Note: the PDK is modified. The flow below ran on IHP SG13G2 with a modified .lib file, in which the cells' delays, pin capacitances and power were randomly rescaled. The results are therefore not those of the original IHP SG13G2. The other PDK files (.lef, .gds, wire RC) are unchanged.

**src/rtl/wmst_burst_arbiter.sv**
```systemverilog
// Round-robin arbiter sharing one write-master command port and one beat stream between NUM_REQ burst producers.
// Optional watchdog: define WMST_ARB_TIMEOUT_EN to enable the XFER stall timeout (sticky timeout_err).
module wmst_burst_arbiter #(
    parameter int NUM_REQ    = 2,
    parameter int DATA_W     = 512,
    parameter int BEAT_BYTES = 64,
    parameter int TIMEOUT    = 4096
) (
    input  logic                      clk,
    input  logic                      rst_n,
    input  logic [NUM_REQ-1:0]        req_i,
    input  logic [NUM_REQ*64-1:0]     req_addr_i,
    input  logic [NUM_REQ*64-1:0]     req_size_i,
    output logic [NUM_REQ-1:0]        req_done_o,
    input  logic [NUM_REQ*DATA_W-1:0] s_tdata_i,
    input  logic [NUM_REQ-1:0]        s_valid_i,
    output logic [NUM_REQ-1:0]        s_ready_o,
    output logic                      m_wmst_req,
    output logic [63:0]               m_wmst_addr,
    output logic [63:0]               m_wmst_xfer_size,
    input  logic                      m_wmst_done,
    output logic [DATA_W-1:0]         m_tdata,
    output logic                      m_valid,
    input  logic                      m_ready,
    output logic [1:0]                grant_id,
    output logic                      busy,
    output logic                      timeout_err
);

    localparam int BEAT_SH = $clog2(BEAT_BYTES);

    typedef enum logic [1:0] {
        S_IDLE  = 2'd0,
        S_ISSUE = 2'd1,
        S_XFER  = 2'd2,
        S_DONE  = 2'd3
    } state_e;

    state_e             state_q, state_d;
    logic [NUM_REQ-1:0] pend_q, pend_d;
    logic [1:0]         grant_q, grant_d;
    logic [1:0]         ptr_q, ptr_d;
    logic [63:0]        addr_q, addr_d;
    logic [63:0]        size_q, size_d;
    logic [63:0]        beats_q, beats_d;
    logic [63:0]        sent_q, sent_d;

    logic               pick_found;
    logic [1:0]         pick_idx;
    logic [63:0]        pick_addr, pick_size, pick_beats;
    logic               g_valid, g_req;
    logic [DATA_W-1:0]  g_data;
    logic               room, beat;

`ifdef WMST_ARB_TIMEOUT_EN
    localparam int WD_W = $clog2(TIMEOUT + 1);
    logic [WD_W-1:0] wd_q, wd_d;
    logic            terr_q, terr_d;
`endif

    // First pending producer at or after the pointer, with wrap-around.
    always_comb begin
        int idx;
        idx        = 0;
        pick_found = 1'b0;
        pick_idx   = '0;
        for (int i = 0; i < NUM_REQ; i++) begin
            idx = int'(ptr_q) + i;
            if (idx >= NUM_REQ) idx = idx - NUM_REQ;
            for (int k = 0; k < NUM_REQ; k++) begin
                if (!pick_found && idx == k && pend_q[k]) begin
                    pick_found = 1'b1;
                    pick_idx   = 2'(k);
                end
            end
        end
    end

    always_comb begin
        pick_addr = '0;
        pick_size = '0;
        g_valid   = 1'b0;
        g_req     = 1'b0;
        g_data    = '0;
        for (int k = 0; k < NUM_REQ; k++) begin
            if (pick_idx == 2'(k)) begin
                pick_addr = req_addr_i[64*k +: 64];
                pick_size = req_size_i[64*k +: 64];
            end
            if (grant_q == 2'(k)) begin
                g_valid = s_valid_i[k];
                g_req   = req_i[k];
                g_data  = s_tdata_i[DATA_W*k +: DATA_W];
            end
        end
    end

    assign pick_beats = (pick_size >> BEAT_SH)
                      + {63'd0, |(pick_size & 64'(BEAT_BYTES - 1))};

    // Stream handshake: a beat moves when m_valid && m_ready are both high on a rising
    // edge; both are gated by room so nothing past the burst length is accepted.
    assign room = (sent_q < beats_q);
    assign beat = (state_q == S_XFER) && g_valid && m_ready && room;

    always_comb begin
        state_d    = state_q;
        pend_d     = pend_q | req_i;
        grant_d    = grant_q;
        ptr_d      = ptr_q;
        addr_d     = addr_q;
        size_d     = size_q;
        beats_d    = beats_q;
        sent_d     = sent_q;
        m_wmst_req = 1'b0;
        req_done_o = '0;
        s_ready_o  = '0;
        m_valid    = 1'b0;
        m_tdata    = '0;
`ifdef WMST_ARB_TIMEOUT_EN
        wd_d       = '0;
        terr_d     = terr_q;
`endif
        case (state_q)
            S_IDLE: begin
                if (pick_found) begin
                    grant_d = pick_idx;
                    addr_d  = pick_addr;
                    size_d  = pick_size;
                    beats_d = pick_beats;
                    sent_d  = '0;
                    state_d = (pick_size == 64'd0) ? S_DONE : S_ISSUE;
                end
            end
            S_ISSUE: begin
                m_wmst_req = 1'b1;
                state_d    = m_wmst_done ? S_DONE : S_XFER;
            end
            S_XFER: begin
                m_valid = g_valid && room;
                m_tdata = g_data;
                for (int k = 0; k < NUM_REQ; k++) begin
                    if (grant_q == 2'(k)) s_ready_o[k] = m_ready && room;
                end
                if (beat) sent_d = sent_q + 64'd1;
                if (m_wmst_done) state_d = S_DONE;
`ifdef WMST_ARB_TIMEOUT_EN
                wd_d = beat ? '0 : wd_q + 1'b1;
                if (!beat && wd_q == WD_W'(TIMEOUT - 1)) begin
                    terr_d  = 1'b1;
                    state_d = S_DONE;
                end
`endif
            end
            S_DONE: begin
                // A re-request in this cycle keeps the producer armed for a later grant.
                for (int k = 0; k < NUM_REQ; k++) begin
                    if (grant_q == 2'(k)) begin
                        req_done_o[k] = 1'b1;
                        pend_d[k]     = g_req;
                    end
                end
                ptr_d   = (grant_q == 2'(NUM_REQ - 1)) ? 2'd0 : grant_q + 2'd1;
                sent_d  = '0;
                state_d = S_IDLE;
            end
            default: state_d = S_IDLE;
        endcase
    end

    always_ff @(posedge clk or negedge rst_n) begin
        if (!rst_n) begin
            state_q <= S_IDLE;
            pend_q  <= '0;
            grant_q <= '0;
            ptr_q   <= '0;
            addr_q  <= '0;
            size_q  <= '0;
            beats_q <= '0;
            sent_q  <= '0;
        end else begin
            state_q <= state_d;
            pend_q  <= pend_d;
            grant_q <= grant_d;
            ptr_q   <= ptr_d;
            addr_q  <= addr_d;
            size_q  <= size_d;
            beats_q <= beats_d;
            sent_q  <= sent_d;
        end
    end

`ifdef WMST_ARB_TIMEOUT_EN
    always_ff @(posedge clk or negedge rst_n) begin
        if (!rst_n) begin
            wd_q   <= '0;
            terr_q <= 1'b0;
        end else begin
            wd_q   <= wd_d;
            terr_q <= terr_d;
        end
    end

    assign timeout_err = terr_q;
`else
    assign timeout_err = 1'b0;
`endif

    assign m_wmst_addr      = addr_q;
    assign m_wmst_xfer_size = size_q;
    assign grant_id         = grant_q;
    assign busy             = (state_q != S_IDLE);

endmodule

```
**config.mk**
```make
export PLATFORM = ihp-sg13g2
export DESIGN_NAME = wmst_burst_arbiter
export DESIGN_NICKNAME = d
export VERILOG_FILES = /design/src/rtl/wmst_burst_arbiter.sv
export SDC_FILE = /design/constraint.sdc
export NUM_CORES = 1
export LEC_CHECK = 0
export ABC_CLOCK_PERIOD_IN_PS = 1800
export BUFFER_PORTS_ARGS = -buffer_cell sg13g2_buf_2
export CORE_AREA = 24 24 639 642
export CTS_BUF_LIST = sg13g2_buf_4 sg13g2_buf_8 sg13g2_buf_16
export CTS_CLUSTER_SIZE = 7
export DETAILED_ROUTE_END_ITERATION = 16
export DIE_AREA = 0 0 663 666
export GPL_ROUTABILITY_DRIVEN = 0
export HOLD_SLACK_MARGIN = 0.05
export LIB_FILES = /design/modified/sg13g2_stdcell_typ_1p20V_25C.lib
export PLACE_DENSITY = 0.35
export RECOVER_POWER = 100
export SETUP_SLACK_MARGIN = 0.15
export SLEW_MARGIN = 20
export SYNTH_ARGS = -nofsm -noshare
export SYNTH_HDL_FRONTEND = slang
export SYNTH_SLANG_ARGS = --single-unit
```
**constraint.sdc**
```tcl
create_clock -name clk -period 1.8 [get_ports clk]
set_input_delay 0.36 -clock clk [delete_from_list [all_inputs] [get_ports clk]]
set_output_delay 0.36 -clock clk [all_outputs]
set_load 0.02 [all_outputs]
```
**ihp-sg13g2_excerpts/config.mk**
```make
# From ihp-sg13g2/config.mk (excerpt)
# The design's config.mk overrides what is set with ?=.
export DONT_USE_CELLS += \
sg13g2_lgcp_1 \
sg13g2_sighold \
sg13g2_slgcp_1 \
sg13g2_dfrbp_2
export CORE_MARGIN ?= 17.5
export PLACE_DENSITY ?= 0.65
export MIN_ROUTING_LAYER    ?= Metal2
export MAX_ROUTING_LAYER    ?= Metal5
```
**ihp-sg13g2_excerpts/tech.lef**
```lef
# From ihp-sg13g2/lef/sg13g2_tech.lef (excerpt)
LAYER Metal1
  TYPE ROUTING ;
  DIRECTION HORIZONTAL ;
  PITCH 0.42 ;
  WIDTH 0.16 ;
END Metal1
LAYER Metal2
  TYPE ROUTING ;
  DIRECTION VERTICAL ;
  PITCH 0.48 ;
  WIDTH 0.20 ;
END Metal2
LAYER Metal3
  TYPE ROUTING ;
  DIRECTION HORIZONTAL ;
  PITCH 0.42 ;
  WIDTH 0.20 ;
END Metal3
LAYER Metal4
  TYPE ROUTING ;
  DIRECTION VERTICAL ;
  PITCH 0.48 ;
  WIDTH 0.20 ;
END Metal4
LAYER Metal5
  TYPE ROUTING ;
  DIRECTION HORIZONTAL ;
  PITCH 0.42 ;
  WIDTH 0.20 ;
END Metal5
# From ihp-sg13g2/lef/sg13g2_stdcell.lef (excerpt)
SITE CoreSite
  CLASS CORE ;
  SIZE 0.48 BY 3.78 ;
END CoreSite
```
**ihp-sg13g2_excerpts/setRC.tcl**
```tcl
# From ihp-sg13g2/setRC.tcl (excerpt)
# kohm/um and pF/um, for estimates until the routed wires are extracted.
set_layer_rc -layer Metal2 -resistance 2.53519E-03 -capacitance 1.69121E-04
set_layer_rc -layer Metal3 -resistance 1.54329E-03 -capacitance 1.82832E-04
set_layer_rc -layer Metal4 -resistance 6.31424E-04 -capacitance 1.66454E-04
set_layer_rc -layer Metal5 -resistance 6.84051E-04 -capacitance 8.57431E-05
set_wire_rc -signal -resistance 2.07259E-03 -capacitance 1.73072E-04
set_wire_rc -clock -resistance 2.48603E-03 -capacitance 1.44812E-04
```
**ihp-sg13g2_excerpts/modified/cells.lib**
```liberty
/* modified .lib (not the original values) */
/* Excerpt of the modified library that the flow read. It holds, for a selection of cell families,
   the type with the most instances after synthesis of the first run. Some cells of the worst setup
   path after synthesis of the first run are included. Delay tables are given for some arcs of that
   path, cut to the rows and columns near its slews and loads. Of an arc's conditions, only those
   that set its delay on the path are kept. The other tables are samples, cut to their first index
   points. Everything else is left out. */
/* /design/modified/sg13g2_stdcell_typ_1p20V_25C.lib (modified) */
library (sg13g2_stdcell_typ_1p20V_25C) {
  delay_model : table_lookup;
  capacitive_load_unit (1,pf);
  leakage_power_unit : "1pW";
  time_unit : "1ns";
  voltage_unit : "1V";
  input_threshold_pct_fall : 50;
  input_threshold_pct_rise : 50;
  nom_voltage : 1.2;
  output_threshold_pct_fall : 50;
  output_threshold_pct_rise : 50;
  slew_lower_threshold_pct_fall : 20;
  slew_lower_threshold_pct_rise : 20;
  slew_upper_threshold_pct_fall : 80;
  slew_upper_threshold_pct_rise : 80;
  power_lut_template (POWER_7x7ds1) {
    variable_1 : input_transition_time;
    variable_2 : total_output_net_capacitance;
  }
  lu_table_template (TIMING_DELAY_7x7ds1) {
    variable_1 : input_net_transition;
    variable_2 : total_output_net_capacitance;
  }
  power_lut_template (passive_POWER_7x1ds1) {
    variable_1 : input_transition_time;
  }
  cell (sg13g2_a22oi_1) {
    area : 10.8486;
    cell_leakage_power : 127.756;
    pin (Y) {
      direction : "output";
      function : "!((A1*A2)+(B1*B2))";
      timing () {
        related_pin : "B1";
        timing_sense : negative_unate;
        timing_type : combinational;
        when : "(A1 * !A2)";
        cell_rise (TIMING_DELAY_7x7ds1) {
          index_1 ("0.0186, 0.0966");
          index_2 ("0.001, 0.0234");
          values ( \
            "0.0319268, 0.106", \
            "0.0490524, 0.126127" \
          );
        }
      }
      internal_power () {
        related_pin : "B2";
        rise_power (POWER_7x7ds1) {
          index_1 ("0.0186, 0.0966, 0.174");
          index_2 ("0.001, 0.0234");
          values ( \
            "0.00253527, 0.00277467", \
            "0.00227583, 0.00255314", \
            "0.00232717, 0.00253412" \
          );
        }
      }
    }
    pin (A1) {
      direction : "input";
      capacitance : 0.00319672;
      rise_capacitance : 0.00317299;
      fall_capacitance : 0.00322045;
    }
    pin (A2) {
      direction : "input";
      capacitance : 0.00318856;
      rise_capacitance : 0.00324147;
      fall_capacitance : 0.00313566;
    }
    pin (B1) {
      direction : "input";
      capacitance : 0.00312901;
      rise_capacitance : 0.0032703;
      fall_capacitance : 0.00298772;
    }
    pin (B2) {
      direction : "input";
      capacitance : 0.00310585;
      rise_capacitance : 0.00317115;
      fall_capacitance : 0.00304056;
    }
  }
  cell (sg13g2_and2_1) {
    area : 9.072;
    cell_leakage_power : 155.499;
    pin (X) {
      direction : "output";
      function : "(A*B)";
    }
    pin (A) {
      direction : "input";
      capacitance : 0.00231373;
      rise_capacitance : 0.00231538;
      fall_capacitance : 0.00231207;
    }
    pin (B) {
      direction : "input";
      capacitance : 0.00230787;
      rise_capacitance : 0.00235644;
      fall_capacitance : 0.00225929;
    }
  }
  cell (sg13g2_and4_1) {
    area : 14.5152;
    pin (X) {
      direction : "output";
      function : "(A*B*C*D)";
      timing () {
        related_pin : "C";
        timing_sense : positive_unate;
        timing_type : combinational;
        cell_rise (TIMING_DELAY_7x7ds1) {
          index_1 ("0.0186, 0.0966");
          index_2 ("0.001, 0.0234, 0.039");
          values ( \
            "0.100401, 0.16198, 0.195369", \
            "0.121349, 0.183142, 0.216767" \
          );
        }
      }
    }
    pin (A) {
      direction : "input";
      capacitance : 0.00215649;
      rise_capacitance : 0.00214432;
      fall_capacitance : 0.00216866;
    }
    pin (B) {
      direction : "input";
      capacitance : 0.00227117;
      rise_capacitance : 0.00230254;
      fall_capacitance : 0.00223979;
    }
    pin (C) {
      direction : "input";
      capacitance : 0.00226698;
      rise_capacitance : 0.00230682;
      fall_capacitance : 0.00222714;
    }
    pin (D) {
      direction : "input";
      capacitance : 0.00227423;
      rise_capacitance : 0.00232266;
      fall_capacitance : 0.00222579;
    }
  }
  cell (sg13g2_buf_1) {
    area : 7.2576;
    cell_leakage_power : 164.372;
    pin (X) {
      direction : "output";
      function : "A";
    }
    pin (A) {
      direction : "input";
      capacitance : 0.0026029;
      rise_capacitance : 0.00263664;
      fall_capacitance : 0.00256916;
    }
  }
  cell (sg13g2_buf_4) {
    area : 14.5152;
    pin (X) {
      direction : "output";
      function : "A";
      timing () {
        related_pin : "A";
        timing_sense : positive_unate;
        timing_type : combinational;
        cell_rise (TIMING_DELAY_7x7ds1) {
          index_1 ("0.0186, 0.0966, 0.174");
          index_2 ("0.001, 0.0936, 0.156");
          values ( \
            "0.0375572, 0.0776302, 0.100962", \
            "0.0596579, 0.100358, 0.123568", \
            "0.0752966, 0.117307, 0.140428" \
          );
        }
      }
    }
    pin (A) {
      direction : "input";
      capacitance : 0.00425747;
      rise_capacitance : 0.00443808;
      fall_capacitance : 0.00407688;
    }
  }
  cell (sg13g2_dfrbpq_1) {
    area : 48.9888;
    cell_leakage_power : 755.564;
    pin (Q) {
      direction : "output";
      function : "IQ";
      timing () {
        related_pin : "CLK";
        timing_sense : non_unate;
        timing_type : rising_edge;
        cell_rise (TIMING_DELAY_7x7ds1) {
          index_1 ("0.0186, 0.0966, 0.174");
          index_2 ("0.001, 0.0234");
          values ( \
            "0.0828454, 0.117425", \
            "0.102758, 0.137642", \
            "0.116363, 0.151182" \
          );
        }
      }
    }
    pin (CLK) {
      direction : "input";
      capacitance : 0.00304665;
      rise_capacitance : 0.00326629;
      fall_capacitance : 0.0027904;
      internal_power () {
        rise_power (passive_POWER_7x1ds1) {
          index_1 ("0.0186, 0.0966");
          values ( \
            "0.010384, 0.0100209" \
          );
        }
      }
    }
    pin (D) {
      direction : "input";
      capacitance : 0.00156158;
      rise_capacitance : 0.00155048;
      fall_capacitance : 0.00157269;
    }
    pin (RESET_B) {
      direction : "input";
      capacitance : 0.00559533;
      rise_capacitance : 0.00560625;
      fall_capacitance : 0.00558622;
    }
    ff (IQ,IQN) {
      clear : "RESET_B'";
      clocked_on : "CLK";
      next_state : "D";
    }
  }
  cell (sg13g2_inv_1) {
    area : 5.4432;
    cell_leakage_power : 72.4537;
    pin (Y) {
      direction : "output";
      function : "!(A)";
      timing () {
        related_pin : "A";
        timing_sense : negative_unate;
        timing_type : combinational;
        cell_rise (TIMING_DELAY_7x7ds1) {
          index_1 ("0.0186, 0.0966, 0.174");
          index_2 ("0.001, 0.0234");
          values ( \
            "0.0166574, 0.0687665", \
            "0.0322651, 0.103177", \
            "0.040062, 0.130434" \
          );
        }
      }
    }
    pin (A) {
      direction : "input";
      capacitance : 0.0030395;
      rise_capacitance : 0.00309435;
      fall_capacitance : 0.00298465;
    }
  }
  cell (sg13g2_mux2_1) {
    area : 18.144;
    cell_leakage_power : 275.9;
    pin (X) {
      direction : "output";
      function : "(!S*A0)+(S*A1)";
      timing () {
        related_pin : "A0";
        timing_sense : positive_unate;
        timing_type : combinational;
        cell_rise (TIMING_DELAY_7x7ds1) {
          index_1 ("0.0186, 0.0966");
          index_2 ("0.001, 0.0234, 0.039");
          values ( \
            "0.0567666, 0.107509, 0.139404", \
            "0.0822841, 0.133266, 0.16523" \
          );
        }
      }
      internal_power () {
        related_pin : "S";
        rise_power (POWER_7x7ds1) {
          index_1 ("0.0186, 0.0966, 0.174");
          index_2 ("0.001, 0.0234, 0.039");
          values ( \
            "0.00626297, 0.00652559, 0.00654456", \
            "0.00619995, 0.00644924, 0.00648954", \
            "0.00617842, 0.00637886, 0.00642137" \
          );
        }
      }
    }
    pin (A0) {
      direction : "input";
      capacitance : 0.00225225;
      rise_capacitance : 0.00228664;
      fall_capacitance : 0.00221784;
    }
    pin (A1) {
      direction : "input";
      capacitance : 0.00233653;
      rise_capacitance : 0.00237079;
      fall_capacitance : 0.00230228;
    }
    pin (S) {
      direction : "input";
      capacitance : 0.00409075;
      rise_capacitance : 0.00412824;
      fall_capacitance : 0.00405326;
    }
  }
  cell (sg13g2_nand2_1) {
    area : 7.2576;
    cell_leakage_power : 133.243;
    pin (Y) {
      direction : "output";
      function : "!(A*B)";
    }
    pin (A) {
      direction : "input";
      capacitance : 0.00256848;
      rise_capacitance : 0.0026056;
      fall_capacitance : 0.00253136;
    }
    pin (B) {
      direction : "input";
      capacitance : 0.00265053;
      rise_capacitance : 0.00275547;
      fall_capacitance : 0.00254558;
    }
  }
  cell (sg13g2_nand3_1) {
    area : 9.072;
    pin (Y) {
      direction : "output";
      function : "!(A*B*C)";
      timing () {
        related_pin : "C";
        timing_sense : negative_unate;
        timing_type : combinational;
        cell_fall (TIMING_DELAY_7x7ds1) {
          index_1 ("0.0186, 0.0966");
          index_2 ("0.001, 0.0234");
          values ( \
            "0.0428633, 0.144385", \
            "0.0621697, 0.167822" \
          );
        }
      }
    }
    pin (A) {
      direction : "input";
      capacitance : 0.002563;
      rise_capacitance : 0.00259501;
      fall_capacitance : 0.00253098;
    }
    pin (B) {
      direction : "input";
      capacitance : 0.00267845;
      rise_capacitance : 0.00277227;
      fall_capacitance : 0.00258462;
    }
    pin (C) {
      direction : "input";
      capacitance : 0.00265146;
      rise_capacitance : 0.00275922;
      fall_capacitance : 0.0025437;
    }
  }
  cell (sg13g2_nor2_1) {
    area : 7.2576;
    cell_leakage_power : 72.1434;
    pin (Y) {
      direction : "output";
      function : "!(A+B)";
    }
    pin (A) {
      direction : "input";
      capacitance : 0.00258458;
      rise_capacitance : 0.00256035;
      fall_capacitance : 0.0026088;
    }
    pin (B) {
      direction : "input";
      capacitance : 0.0024812;
      rise_capacitance : 0.00254385;
      fall_capacitance : 0.00241854;
    }
  }
  cell (sg13g2_nor4_2) {
    area : 21.7728;
    pin (Y) {
      direction : "output";
      function : "!(A+B+C+D)";
      timing () {
        related_pin : "A";
        timing_sense : negative_unate;
        timing_type : combinational;
        cell_rise (TIMING_DELAY_7x7ds1) {
          index_1 ("0.0186, 0.0966");
          index_2 ("0.001, 0.0468, 0.078");
          values ( \
            "0.0934114, 0.324336, 0.479215", \
            "0.114794, 0.346181, 0.501616" \
          );
        }
      }
    }
    pin (A) {
      direction : "input";
      capacitance : 0.00489505;
      rise_capacitance : 0.0048385;
      fall_capacitance : 0.00495159;
    }
    pin (B) {
      direction : "input";
      capacitance : 0.00485959;
      rise_capacitance : 0.00484484;
      fall_capacitance : 0.00487432;
    }
    pin (C) {
      direction : "input";
      capacitance : 0.00482125;
      rise_capacitance : 0.00484513;
      fall_capacitance : 0.00479737;
    }
    pin (D) {
      direction : "input";
      capacitance : 0.00470387;
      rise_capacitance : 0.00486088;
      fall_capacitance : 0.00454687;
    }
  }
  cell (sg13g2_o21ai_1) {
    area : 9.072;
    cell_leakage_power : 245.682;
    pin (Y) {
      direction : "output";
      function : "!((A1+A2)*B1)";
      timing () {
        related_pin : "A2";
        timing_sense : negative_unate;
        timing_type : combinational;
        cell_rise (TIMING_DELAY_7x7ds1) {
          index_1 ("0.0186, 0.0966, 0.174");
          index_2 ("0.001, 0.0234");
          values ( \
            "0.03626, 0.134146", \
            "0.0544964, 0.156235", \
            "0.067296, 0.177813" \
          );
        }
      }
    }
    pin (A1) {
      direction : "input";
      capacitance : 0.003911;
      rise_capacitance : 0.00401845;
      fall_capacitance : 0.00380355;
    }
    pin (A2) {
      direction : "input";
      capacitance : 0.0038751;
      rise_capacitance : 0.00409195;
      fall_capacitance : 0.00365825;
    }
    pin (B1) {
      direction : "input";
      capacitance : 0.00372317;
      rise_capacitance : 0.00382756;
      fall_capacitance : 0.00361878;
    }
  }
  cell (sg13g2_or3_1) {
    area : 12.7008;
    cell_leakage_power : 163.377;
    pin (X) {
      direction : "output";
      function : "(A+B+C)";
    }
    pin (A) {
      direction : "input";
      capacitance : 0.00246452;
      rise_capacitance : 0.00247457;
      fall_capacitance : 0.00245448;
    }
    pin (B) {
      direction : "input";
      capacitance : 0.00240125;
      rise_capacitance : 0.00243616;
      fall_capacitance : 0.00236634;
    }
    pin (C) {
      direction : "input";
      capacitance : 0.00228293;
      rise_capacitance : 0.00237442;
      fall_capacitance : 0.00219144;
    }
  }
  cell (sg13g2_or4_1) {
    area : 14.5152;
    pin (X) {
      direction : "output";
      function : "(A+B+C+D)";
      timing () {
        related_pin : "D";
        timing_sense : positive_unate;
        timing_type : combinational;
        cell_fall (TIMING_DELAY_7x7ds1) {
          index_1 ("0.0186, 0.0966, 0.174");
          index_2 ("0.001, 0.0234, 0.039");
          values ( \
            "0.0689513, 0.111445, 0.131974", \
            "0.0816222, 0.124289, 0.144632", \
            "0.0933685, 0.136231, 0.156724" \
          );
        }
      }
    }
    pin (A) {
      direction : "input";
      capacitance : 0.00245846;
      rise_capacitance : 0.00247097;
      fall_capacitance : 0.00244595;
    }
    pin (B) {
      direction : "input";
      capacitance : 0.00237229;
      rise_capacitance : 0.00240564;
      fall_capacitance : 0.00233896;
    }
    pin (C) {
      direction : "input";
      capacitance : 0.00234117;
      rise_capacitance : 0.0023896;
      fall_capacitance : 0.00229275;
    }
    pin (D) {
      direction : "input";
      capacitance : 0.00226318;
      rise_capacitance : 0.00236224;
      fall_capacitance : 0.00216411;
    }
  }
  cell (sg13g2_tielo) {
    area : 7.2576;
    cell_leakage_power : 81.5657;
    pin (L_LO) {
      direction : "output";
      function : "0";
    }
  }
  cell (sg13g2_xnor2_1) {
    area : 14.5152;
    cell_leakage_power : 208.401;
    pin (Y) {
      direction : "output";
      function : "!(A^B)";
    }
    pin (A) {
      direction : "input";
      capacitance : 0.00590288;
      rise_capacitance : 0.00593773;
      fall_capacitance : 0.00586803;
    }
    pin (B) {
      direction : "input";
      capacitance : 0.00534273;
      rise_capacitance : 0.00536509;
      fall_capacitance : 0.00532036;
    }
  }
  cell (sg13g2_xor2_1) {
    area : 14.5152;
    pin (X) {
      direction : "output";
      function : "(A^B)";
      timing () {
        related_pin : "B";
        timing_sense : positive_unate;
        timing_type : combinational;
        when : "!A";
        cell_fall (TIMING_DELAY_7x7ds1) {
          index_1 ("0.0186, 0.0966, 0.174");
          index_2 ("0.001, 0.0234");
          values ( \
            "0.0477691, 0.0837068", \
            "0.066185, 0.102975", \
            "0.0787255, 0.116441" \
          );
        }
      }
    }
    pin (A) {
      direction : "input";
      capacitance : 0.00603253;
      rise_capacitance : 0.00610433;
      fall_capacitance : 0.00596072;
    }
    pin (B) {
      direction : "input";
      capacitance : 0.00539239;
      rise_capacitance : 0.00547761;
      fall_capacitance : 0.00530717;
    }
  }
}
```
# results with the modified .lib
The excerpt's cells in the synthesized netlist of the first run:

Instances and area
* inv_1: number 565, area of all instances 3075.4 µm²
* a22oi_1: number 522, area of all instances 5663.0 µm²
* dfrbpq_1: number 257, area of all instances 12590.1 µm²
* buf_1: number 228, area of all instances 1654.7 µm²
* mux2_1: number 227, area of all instances 4118.7 µm²
* o21ai_1: number 148, area of all instances 1342.7 µm²
* nand2_1: number 143, area of all instances 1037.8 µm²
* nand3_1: number 80, area of all instances 725.8 µm²
* nor2_1: number 60, area of all instances 435.5 µm²
* xnor2_1: number 54, area of all instances 783.8 µm²
* and2_1: number 42, area of all instances 381.0 µm²
* xor2_1: number 33, area of all instances 479.0 µm²
* buf_4: number 16, area of all instances 232.2 µm²
* and4_1: number 13, area of all instances 188.7 µm²
* or3_1: number 12, area of all instances 152.4 µm²
* nor4_2: number 8, area of all instances 174.2 µm²
* or4_1: number 5, area of all instances 72.6 µm²
* tielo: number 1, area of all instances 7.3 µm²
* other types (20): number 388, area of all instances 4129.6 µm²
* all cells: number 2802, area of all instances 37244.4 µm²

Cell delays on the worst setup path before layout of the first run:

OpenSTA, ideal clock, no wires.

* kind: input to register
* arrival at the input port: 0.3600 ns

Arc by arc
* buf_1: arc A->X, transitions rise->rise, input slew 0.0000 ns, output load 0.0182 pF, arc delay 0.0488 ns
* and4_1: arc C->X, transitions rise->rise, input slew 0.0439 ns, output load 0.0028 pF, arc delay 0.1120 ns
* nand3_1: arc C->Y, transitions rise->fall, input slew 0.0281 ns, output load 0.0030 pF, arc delay 0.0543 ns
* a22oi_1: arc B1->Y, transitions fall->rise, input slew 0.0394 ns, output load 0.0026 pF, arc delay 0.0418 ns
* nand4_1: arc A->Y, transitions rise->fall, input slew 0.0364 ns, output load 0.0022 pF, arc delay 0.0544 ns
* or4_1: arc D->X, transitions fall->fall, input slew 0.0492 ns, output load 0.0030 pF, arc delay 0.0776 ns
* buf_2: arc A->X, transitions fall->fall, input slew 0.0206 ns, output load 0.0212 pF, arc delay 0.0472 ns
* nor4_2: arc A->Y, transitions fall->rise, input slew 0.0238 ns, output load 0.0044 pF, arc delay 0.1122 ns
* buf_4: arc A->X, transitions rise->rise, input slew 0.0875 ns, output load 0.0209 pF, arc delay 0.0658 ns
* nor2b_1: arc B_N->Y, transitions rise->rise, input slew 0.0215 ns, output load 0.0031 pF, arc delay 0.0716 ns
* buf_2: arc A->X, transitions rise->rise, input slew 0.0447 ns, output load 0.0192 pF, arc delay 0.0512 ns
* nand3_1: arc C->Y, transitions rise->fall, input slew 0.0271 ns, output load 0.0053 pF, arc delay 0.0646 ns
* xor2_1: arc B->X, transitions fall->fall, input slew 0.0526 ns, output load 0.0037 pF, arc delay 0.0601 ns
* o21ai_1: arc A2->Y, transitions fall->rise, input slew 0.0285 ns, output load 0.0016 pF, arc delay 0.0410 ns

* arrival time: 1.2626 ns
* data required time: 1.7361 ns
* setup slack: 0.4735 ns

# results with the modified .lib
==> flow_summary.ini, run 1 <==
[run_status]
status = completed

[clock_network]
numCtsBuffers = 46
htree_levels = 3
cts_max_path_buffers = 3
cts_hold_buf = 0
root_buffer = buf_16
cts.sinks = 257
cts_tree = done
path_clk_slew_ns = 0.01
insertion_delay_ns = 0.14

[placement]
port_buffers = 1935
place_hpwl_um = 345000
pre_cts_slack_ns = 0.158

[power_and_ir_drop]
p_leak_nw = 28300
p_sw_mw = 22.4
combPwrFrac = 0.618
clockPowerShare = 0.111
p_int_mw = 18.4
power_frac_seq = 0.271
ir_worst_vdd_v = 0.0177
swShare = 0.549
power_density_nw_per_um2 = 719

[final_layout]
layout_commonest_cell = buf_2
synthToLayoutAreaGrowth_pct = 52.5
final_cell_mix = buf_2, buf_1, inv_1
nFillCells = 28600
fin_util = 0.151
register_area_um2 = 12600
multi_input_area_um2 = 19100
nets = 6185
drive_gt1_frac = 0.297

[critical_path]
slowest_stage = nor2_2
crit_path_end_kind = register
critPathMaxFanout = 8
arrival_ns = 1.67
path_cells = nor2b_2 > nor2_2 > buf_1 > buf_1 > buf_1 > buf_1 > mux2_1 > and3_1 > nand3_1 > nor3_2 > nand2_2 > nor4_2 > nand3_1 > o21ai_1
required_ns = 1.88
worst_path_largest_cell_delay_ns = 0.13
path_class = register to register
cp_common_cell = buf_1
start_kind = register

[sta]
post-route-min-period_ns = 1.60
fmax_mhz = 626
fin_skew_ns = 0.00579
fin_setup_tns_ns = 0
rsz0062_at_grt = true
worstMarginPinSlew_ns = 0.413
fanout_violations = 0
finalHoldViolCount = 0
setup_violations = 0
setup_slack_ns = 0.202
slew_violations = 0
slew_headroom = 0.835
whs_ns = 0.149
period_share = 0.888

[logic_synthesis]
avgSynthCellArea_um2 = 13.3
netlist_instances = 2802
synthFlopType = dfrbpq_1
syn-cell-area_um2 = 37300
synth-seq-cells = 257
synth_cell_types = 38
ys_seq_area_frac = 0.338
yosys_warnings = 1

[global_routing]
grt_pass1_vias = 31300
grt_pass1_wl_um = 441000
grt_max_degree = 9
antenna_found_initial = 104
grt-ovfl-total = 0
grt_util_all_layers = 0.102

[floorplanning]
io_pins = 1938
die_h_um = 666
die-area_um2 = 442000
taps = 0
rows = 162
core-area_um2 = 377000
die_w_um = 663
start_util = 0.0990

[detailed_routing]
drt_iter0_markers = 3282
via_per_inst = 6.52
wire_per_inst_um = 74.4
vias = 32200
drc = 0
wl_um = 367000
ant_nets = 0
drtPass1Iterations = 6

[run]
maxCapViolCount = 0

[min_path]
min_path_type = register to register
[through the flow]
| stage | area, um2 | power [mW] | instances |
|---|---|---|---|
| CTS | 57600 | 42.0 | 4883 |
| global placement | 55400 | 37.4 | 4831 |
| floorplan | 37300 | 23.4 | 2803 |
| finish | 56800 | 40.8 | 4936 |
| global route | 56800 | 43.4 | 4936 |
| detailed placement | 55400 | 37.3 | 4831 |
[layout make-up]
| class | instances | area share |
|---|---|---|
| timing repair buffer | 2340 | 0.345 |
| multi-input combinational | 1683 | 0.336 |
| sequential | 257 | 0.222 |
| inverter | 567 | 0.0544 |
| clock buffer | 49 | 0.0391 |
| antenna | 37 | 0.00354 |
| tie | 2 | 0.000255 |
| clock inverter | 1 | 0.000128 |
[registers in the layout, indices dropped and copies added (netlist names)]
signal            flops
sent_q               64
beats_q              59
pend_q                2
grant_id              1
ptr_q                 1
m_wmst_addr          64
m_wmst_xfer_size     64
state_q               2
[metal layers]
metal	GRT usage	part of all wire	routed length, um
Metal4	0.0214	0.082	30300
Metal3	0.156	0.42	156000
Metal5	0.000785	0.0046	1700
Metal2	0.240	0.49	180000
[power by group through the flow]
| stage | logic [mW] | registers, mW | clock network, mW |
|---|---|---|---|
| after CTS | 26.3 | 11.1 | 4.60 |
| final | 25.2 | 11.1 | 4.54 |
| after global placement | 26.3 | 11.1 | 0 |
| after detailed placement | 26.3 | 11.1 | 0 |
| after global routing | 27.3 | 11.3 | 4.81 |
| after floorplan | 11.9 | 11.6 | 0 |
[logic make-up after synthesis]
| family | after synthesis | share of synthesized area |
|---|---|---|
| AO/OA/AOI/OAI | 779 | 0.219 |
| XOR/XNOR | 87 | 0.0339 |
| buffers and inverters | 861 | 0.150 |
| flip-flops | 257 | 0.338 |
| multiplexers | 227 | 0.111 |
| other | 1 | 0.000195 |
| AND/OR/NAND/NOR | 590 | 0.148 |
[synthesized netlist by cell type (7+ instances only)]
| cell type | count | area [um2] |
|---|---|---|
| and2_1 | 42 | 381 |
| nor2b_1 | 30 | 272 |
| nand3b_1 | 9 | 114 |
| nand4_1 | 51 | 555 |
| nand2_1 | 143 | 1040 |
| xor2_1 | 33 | 479 |
| and4_1 | 13 | 189 |
| nand3_1 | 80 | 726 |
| buf_2 | 42 | 381 |
| nor4_1 | 28 | 305 |
| nand2b_1 | 54 | 490 |
| dfrbpq_1 | 257 | 12600 |
| nor3_1 | 21 | 191 |
| buf_4 | 16 | 232 |
| a221oi_1 | 18 | 261 |
| and3_1 | 12 | 152 |
| buf_1 | 228 | 1650 |
| a21oi_1 | 70 | 635 |
| o21ai_1 | 148 | 1340 |
| mux2_1 | 227 | 4120 |
| nor3_2 | 7 | 114 |
| inv_1 | 565 | 3080 |
| or3_1 | 12 | 152 |
| xnor2_1 | 54 | 784 |
| nor4_2 | 8 | 174 |
| nor2_1 | 60 | 435 |
| a22oi_1 | 522 | 5660 |
| buf_8 | 7 | 165 |
| a21o_1 | 21 | 267 |
[worst max-delay path, delay by kind of cell, from the launching register on]
family,cells,cell delay [ns]
AND/OR/NAND/NOR,8,0.83
multiplexers,1,0.13
flip-flops,1,0.11
buffers and inverters,4,0.41
AO/OA/AOI/OAI,1,0.03
[path summary, 6_finish.rpt]
path / from / end / slack [ns] / cells after the start
worst max-delay path: pend_q[0] / beats_q[58] / 0.20 / 14
worst min-delay path: sent_q[62] / sent_q[62] / 0.15 / 1
worst max register to register: pend_q[0] / beats_q[58] / 0.20 / 14
worst min register to register: sent_q[62] / sent_q[62] / 0.15 / 1
max in group asynchronous: rst_n / sent_q[52] / 0.92 / 5
min in group asynchronous: rst_n / beats_q[47] / 0.51 / 2
[what timing repair did]
action                                  in CTS  in global routing
resized for setup                            1                 10
pin swaps                                    3                  9
endpoints found under the setup margin       9                 21
setup buffers                                2                 16
(Power assumes the default switching activity.)
==> inputs of run 2 (changes only) <==
--- a/config.mk
+++ b/config.mk
@@ -5,17 +5,17 @@
 export SDC_FILE = /design/constraint.sdc
 export NUM_CORES = 1
 export LEC_CHECK = 0
-export ABC_CLOCK_PERIOD_IN_PS = 1800
+export ABC_CLOCK_PERIOD_IN_PS = 1400
 export BUFFER_PORTS_ARGS = -buffer_cell sg13g2_buf_2
-export CORE_AREA = 24 24 639 642
+export CORE_AREA = 24 24 643 646
 export CTS_BUF_LIST = sg13g2_buf_4 sg13g2_buf_8 sg13g2_buf_16
 export CTS_CLUSTER_SIZE = 7
 export DETAILED_ROUTE_END_ITERATION = 16
-export DIE_AREA = 0 0 663 666
+export DIE_AREA = 0 0 667 670
 export GPL_ROUTABILITY_DRIVEN = 0
 export HOLD_SLACK_MARGIN = 0.05
 export LIB_FILES = /design/modified/sg13g2_stdcell_typ_1p20V_25C.lib
-export PLACE_DENSITY = 0.35
+export PLACE_DENSITY = 0.36
 export RECOVER_POWER = 100
 export SETUP_SLACK_MARGIN = 0.15
 export SLEW_MARGIN = 20
==> constraint.sdc (replaced) <==
create_clock -name clk -period 1.4 [get_ports clk]
set_input_delay 0.28 -clock clk [delete_from_list [all_inputs] [get_ports clk]]
set_output_delay 0.28 -clock clk [all_outputs]
set_load 0.02 [all_outputs]
# results with the modified .lib
==> run 2 against run 1 <==
Effect of this change: highest routed layer unchanged; largest cell class unchanged; sequential power is 28% higher; die area is 1.2% higher; maximum frequency grew 9.4%; largest power group unchanged; critical path depth increased by 3; clock skew fell by 0.00064 ns; sequential cell count unchanged; hold slack gained 0.0017 ns; the run now ends with setup timing unresolved; global-route usage decreased by 0.23 points; sequential share of layout area is 3.7 points lower; final area increased by 20%; clock-buffer cell count is the same.
==> flow_summary.ini, run 2 (synthesized netlist as in run 1, its figures left out) <==
[global_routing]
grt_pass1_wl_um = 439000
grt-ovfl-total = 0
grt_max_degree = 9
grt_pass1_vias = 32400
grt_util_all_layers = 0.0999
antenna_found_initial = 56

[placement]
port_buffers = 1935
place_hpwl_um = 340000

[clock_network]
htree_levels = 3
root_buffer = buf_16
insertion_delay_ns = 0.15
cts_max_path_buffers = 3
cts_hold_buf = 0
numCtsBuffers = 46
path_clk_slew_ns = 0.01
cts.sinks = 257
cts_tree = done

[final_layout]
fin_util = 0.179
nets = 6481
nFillCells = 28100
synthToLayoutAreaGrowth_pct = 83.1
layout_commonest_cell = buf_2
final_cell_mix = buf_2, a22oi_1, buf_1
drive_gt1_frac = 0.445

[power_and_ir_drop]
swShare = 0.511
combPwrFrac = 0.680
power_density_nw_per_um2 = 918
clockPowerShare = 0.093
p_leak_nw = 28200
total_power_mw = 62.7
ir_worst_vdd_v = 0.0146
p_sw_mw = 32.0
power_frac_seq = 0.227
p_int_mw = 30.6

[critical_path]
r2r-end = beats_q[46]
worstRegToRegCells = 17
path_class = register to register
required_ns = 1.48
arrival_ns = 1.54
crit_path_end_kind = register
start_kind = register
rrSetupSlack_ns = -0.06
rr_startpoint = pend_q[0]
critPathMaxFanout = 8

[sta]
setup_violations = 38
post-route-min-period_ns = 1.46
fin_skew_ns = 0.00515
slew_violations = 0
whs_ns = 0.151
fanout_violations = 0
worstMarginPinSlew_ns = 0.260
fin_setup_tns_ns = -0.769
period_share = 1.04
finalHoldViolCount = 0
rsz0062_at_grt = true
setup_slack_ns = -0.0596
slew_headroom = 0.896
fmax_mhz = 685

[detailed_routing]
via_per_inst = 6.26
wire_per_inst_um = 70.4
drtPass1Iterations = 5
wl_um = 367000
ant_nets = 0
drt_iter0_markers = 2915
drc = 0
vias = 32600

[floorplanning]
start_util = 0.0978
core-area_um2 = 381000
io_pins = 1938
die_h_um = 670
taps = 0
die_w_um = 667
rows = 163
die-area_um2 = 447000

[run_status]
status = finished with violations
violations = setup timing

[min_path]
hold_end = sent_q[61]
worstHoldStart = sent_q[61]
min_path_type = register to register
timing.hold.worst_path_depth = 1

[run]
maxCapViolCount = 0
[run 2: cell count changes in the layout (fill, tap and decap cells not counted), moves of 17 or more]
cell       change
dfrbpq_2      +17
dfrbpq_1      -17
buf_1        -447
buf_4         +87
inv_2         +46
buf_16       +135
buf_8        +156
antennanp     -22
buf_2        +365
inv_1         -55
[run 2: layout make-up]
class                      count  area [um2]  area share
antenna                       15        81.6     0.00120
clock buffer                  49        2220      0.0326
multi-input combinational   1683       19300       0.283
clock inverter                 1        7.26    0.000106
tie                            2        14.5    0.000213
timing repair buffer        2636       30700       0.450
sequential                   257       12600       0.185
inverter                     567        3220      0.0472
[run 2: metrics by stage]
step | worst slack [ns] | instance area, um2 | instances
2_1_floorplan | 0.154 | 37300 | 2803
3_3_place_gp | -0.0610 | 56500 | 4933
3_5_place_dp | -0.0429 | 56500 | 4933
4_1_cts | -0.0633 | 64100 | 5085
5_1_grt | -0.187 | 68200 | 5209
6_report | -0.0596 | 68200 | 5210
[run 2: worst max path at each step]
stage | start | endpoint | slack (ns) | cells past startpoint
floorplan | req_size_i[73] | beats_q[49] | 0.15 | 14
global placement | req_size_i[95] | beats_q[58] | -0.06 | 14
detailed placement | req_size_i[95] | beats_q[50] | -0.04 | 14
CTS | sent_q[23] | s_ready_o[1] | -0.06 | 11
global route | sent_q[29] | s_ready_o[1] | -0.19 | 12
finish | pend_q[0] | beats_q[46] | -0.06 | 17
[run 2: power groups by stage]
stage | logic, mW | registers, mW | clock network, mW
final | 42.6 | 14.2 | 5.83
after global routing | 45.4 | 14.5 | 6.22
after CTS | 39.3 | 14.3 | 5.94
after detailed placement | 34.8 | 14.2 | 0
after global placement | 34.8 | 14.2 | 0
after floorplan | 15.3 | 14.9 | 0
[run 2: critical path, stage by stage (launching register included)]
cell and delay (ns):
dfrbpq_1 0.09, nor2b_1 0.14, nor2_1 0.08, buf_8 0.06, buf_1 0.06, buf_16 0.04
buf_1 0.07, mux2_1 0.11, nand3_1 0.11, buf_1 0.08, nor4_2 0.17, buf_8 0.07
nor2b_2 0.09, buf_2 0.05, buf_2 0.04, nand2_2 0.03, xor2_1 0.06, o21ai_1 0.05
[run 2: metal layers]
layer | GRT usage | routed length, um | vias up | part of all wire
Metal4 | 0.0229 | 30200 | 152 | 0.082
Metal5 | 0.000502 | 1420 | - | 0.0039
Metal3 | 0.162 | 166000 | 1673 | 0.45
Metal2 | 0.222 | 170000 | 16200 | 0.46
Metal1 | - | - | 14600 | -
[run 2: what timing repair did]
item | 4_1_cts | 5_1_grt
setup buffers | 102 | 110
pin swaps | 193 | 216
resized for setup | 527 | 401
endpoints found under the setup margin | 572 | 626
==> inputs of run 3 (changes only) <==
--- a/config.mk
+++ b/config.mk
@@ -7,11 +7,12 @@
 export LEC_CHECK = 0
 export ABC_CLOCK_PERIOD_IN_PS = 1400
 export BUFFER_PORTS_ARGS = -buffer_cell sg13g2_buf_2
-export CORE_AREA = 24 24 643 646
+export CAP_MARGIN = 20
+export CORE_AREA = 25 25 644 647
 export CTS_BUF_LIST = sg13g2_buf_4 sg13g2_buf_8 sg13g2_buf_16
 export CTS_CLUSTER_SIZE = 7
 export DETAILED_ROUTE_END_ITERATION = 16
-export DIE_AREA = 0 0 667 670
+export DIE_AREA = 0 0 669 672
 export GPL_ROUTABILITY_DRIVEN = 0
 export HOLD_SLACK_MARGIN = 0.05
 export LIB_FILES = /design/modified/sg13g2_stdcell_typ_1p20V_25C.lib
# results with the modified .lib
==> run 3 against run 2 <==
Effect of this change: the run still ends with setup timing unresolved; highest routed layer unchanged; largest power group unchanged; sequential share of layout area grew 0.23 points; clock power barely moved; largest cell class unchanged; critical path depth is 1 higher; final cell count is 0.48% higher; critical endpoint is now beats_q[14]; worst setup slack improved by 0.018 ns; register-to-register slack improved by 0.02 ns.
==> flow_summary.ini, run 3 (synthesized netlist as in run 1, its figures left out) <==
[clock_network]
root_buffer = buf_16
cts_tree = done
path_clk_slew_ns = 0.01
cts_hold_buf = 0
numCtsBuffers = 46
cts_max_path_buffers = 3
htree_levels = 3
insertion_delay_ns = 0.14
cts.sinks = 257

[critical_path]
cp_num_buf_inv = 8
arrival_ns = 1.51
crit_end = beats_q[14]
path_cells = nor2b_1 > nor2_1 > buf_8 > buf_1 > buf_1 > mux2_1 > nor4_1 > or4_1 > buf_1 > buf_1 > buf_2 > nor2_1 > buf_1 > and2_1 > xor2_1 > nand3_1 > buf_2 > nand3_1
path_class = register to register
rr_startpoint = pend_q[0]
start_kind = register
required_ns = 1.47
crit_cells = 18
cp_common_cell = buf_1
r2r-end = beats_q[14]
worstRegToRegCells = 18
slowest_stage = nor4_1
worstSetupStartpoint = pend_q[0]
crit_path_end_kind = register
worst_path_largest_cell_delay_ns = 0.29
critPathMaxFanout = 7
rrSetupSlack_ns = -0.04
crit_family = simple AND/OR/NAND/NOR gates

[sta]
fin_skew_ns = 0.00463
worstMarginPinSlew_ns = 0.328
setup_slack_ns = -0.0415
slew_headroom = 0.869
post-route-min-period_ns = 1.44
period_share = 1.03
fanout_violations = 0
rsz0062_at_grt = true
finalHoldViolCount = 0
setup_violations = 12
slew_violations = 0
fin_setup_tns_ns = -0.172
fmax_mhz = 694

[floorplanning]
die-area_um2 = 450000
die_w_um = 669
io_pins = 1938
taps = 0
core-area_um2 = 383000
die_h_um = 672
start_util = 0.0972
rows = 164

[power_and_ir_drop]
p_int_mw = 29.7
combPwrFrac = 0.673
p_sw_mw = 31.8
swShare = 0.517
power_frac_seq = 0.232
p_leak_nw = 28400
power_density_nw_per_um2 = 913
clockPowerShare = 0.095
ir_worst_vdd_v = 0.0247

[global_routing]
grt_util_all_layers = 0.100
antenna_found_initial = 76
grt-ovfl-total = 0
grt_pass1_wl_um = 442000
grt_max_degree = 9
grt_pass1_vias = 32100

[placement]
postPlaceCellArea_um2 = 56600
port_buffers = 1935
dp.cells = 4936
place_hpwl_um = 347000

[detailed_routing]
drt-metal2-wl_um = 177000
drc = 0
wl_metal4_um = 32700
wl_metal3_um = 163000
via_per_inst = 6.32
ant_nets = 0
drt_iter0_markers = 3476
wl_um = 374000
vias = 33100
wire_per_inst_um = 71.5
drtPass1Iterations = 5

[run]
maxCapViolCount = 0

[final_layout]
final_cell_mix = buf_2, buf_1, a22oi_1
final_cells = 5235
nFillCells = 28400
multi_input_area_um2 = 19400
fin_area_um2 = 67400
register_area_um2 = 12600
fin_util = 0.176
layout_commonest_cell = buf_2
nets = 6481
synthToLayoutAreaGrowth_pct = 80.9
drive_gt1_frac = 0.437

[min_path]
min_path_type = register to register

[run_status]
violations = setup timing
status = finished with violations
==> run 3: cell count changes in the layout (fill, tap and decap cells not counted), sizes merged <==
cell,change
antennanp,+25
buf,-1
dlygate4sd2,+1
==> run 3: timing repair <==
item                       in CTS  in global routing
setup buffers                  76                133
setup endpoints to repair     568                572
pin swaps                     200                237
resized for setup             601                349
==> run 3: metrics by stage <==
step / power (mW) / setup WS [ns] / hold slack, ns
final: 61.5 / -0.0415 / 0.149
after global routing: 64.8 / -0.117 / 0.158
after CTS: 59.6 / -0.0254 / 0.151
after detailed placement: 49.1 / -0.0531 / 0.148
after global placement: 49.1 / -0.0987 / 0.148
after floorplan: 30.1 / 0.154 / 0.142
==> run 3: worst min-delay path by stage <==
stage	startpoint	end	slack (ns)	cells past startpoint
after CTS	sent_q[63]	sent_q[63]	0.15	1
final	sent_q[63]	sent_q[63]	0.15	1
after global routing	sent_q[61]	sent_q[61]	0.16	1
after detailed placement	sent_q[61]	sent_q[61]	0.15	1
after floorplan	sent_q[62]	sent_q[62]	0.14	1
after global placement	sent_q[62]	sent_q[62]	0.15	1
==> run 3: metal layers <==
layer / GRT usage / part of all wire / vias to the layer above
Metal4: 0.0255 / 0.088 / 115
Metal2: 0.227 / 0.47 / 16600
Metal5: 0.000815 / 0.0035 / -
Metal3: 0.156 / 0.44 / 1748
Metal1: - / - / 14700
==> run 3: final cells by class <==
cell class,count,area share
Sequential cell,257,0.187
Inverter,567,0.0479
Antenna cell,40,0.00323
Clock inverter,1,0.000108
Tie cell,2,0.000215
Timing Repair Buffer,2636,0.441
Clock buffer,49,0.0330
Multi-Input combinational cell,1683,0.287
==> run 3: power by group through the flow <==
stage | logic, mW | registers (mW) | clock network (mW)
4_1_cts | 39.4 | 14.3 | 5.92
6_report | 41.4 | 14.3 | 5.84
3_5_place_dp | 34.8 | 14.3 | 0
2_1_floorplan | 15.3 | 14.9 | 0
5_1_grt | 44.1 | 14.5 | 6.21
3_3_place_gp | 34.8 | 14.3 | 0
==> run 3: worst register-to-register path, stage by stage, from the launching register on <==
cell and delay [ns]:
dfrbpq_1 0.09, nor2b_1 0.08, nor2_1 0.11, buf_8 0.07
buf_1 0.04, buf_1 0.03, mux2_1 0.13, nor4_1 0.29
or4_1 0.11, buf_1 0.04, buf_1 0.03, buf_2 0.04
nor2_1 0.03, buf_1 0.05, and2_1 0.06, xor2_1 0.05
nand3_1 0.03, buf_2 0.04, nand3_1 0.06
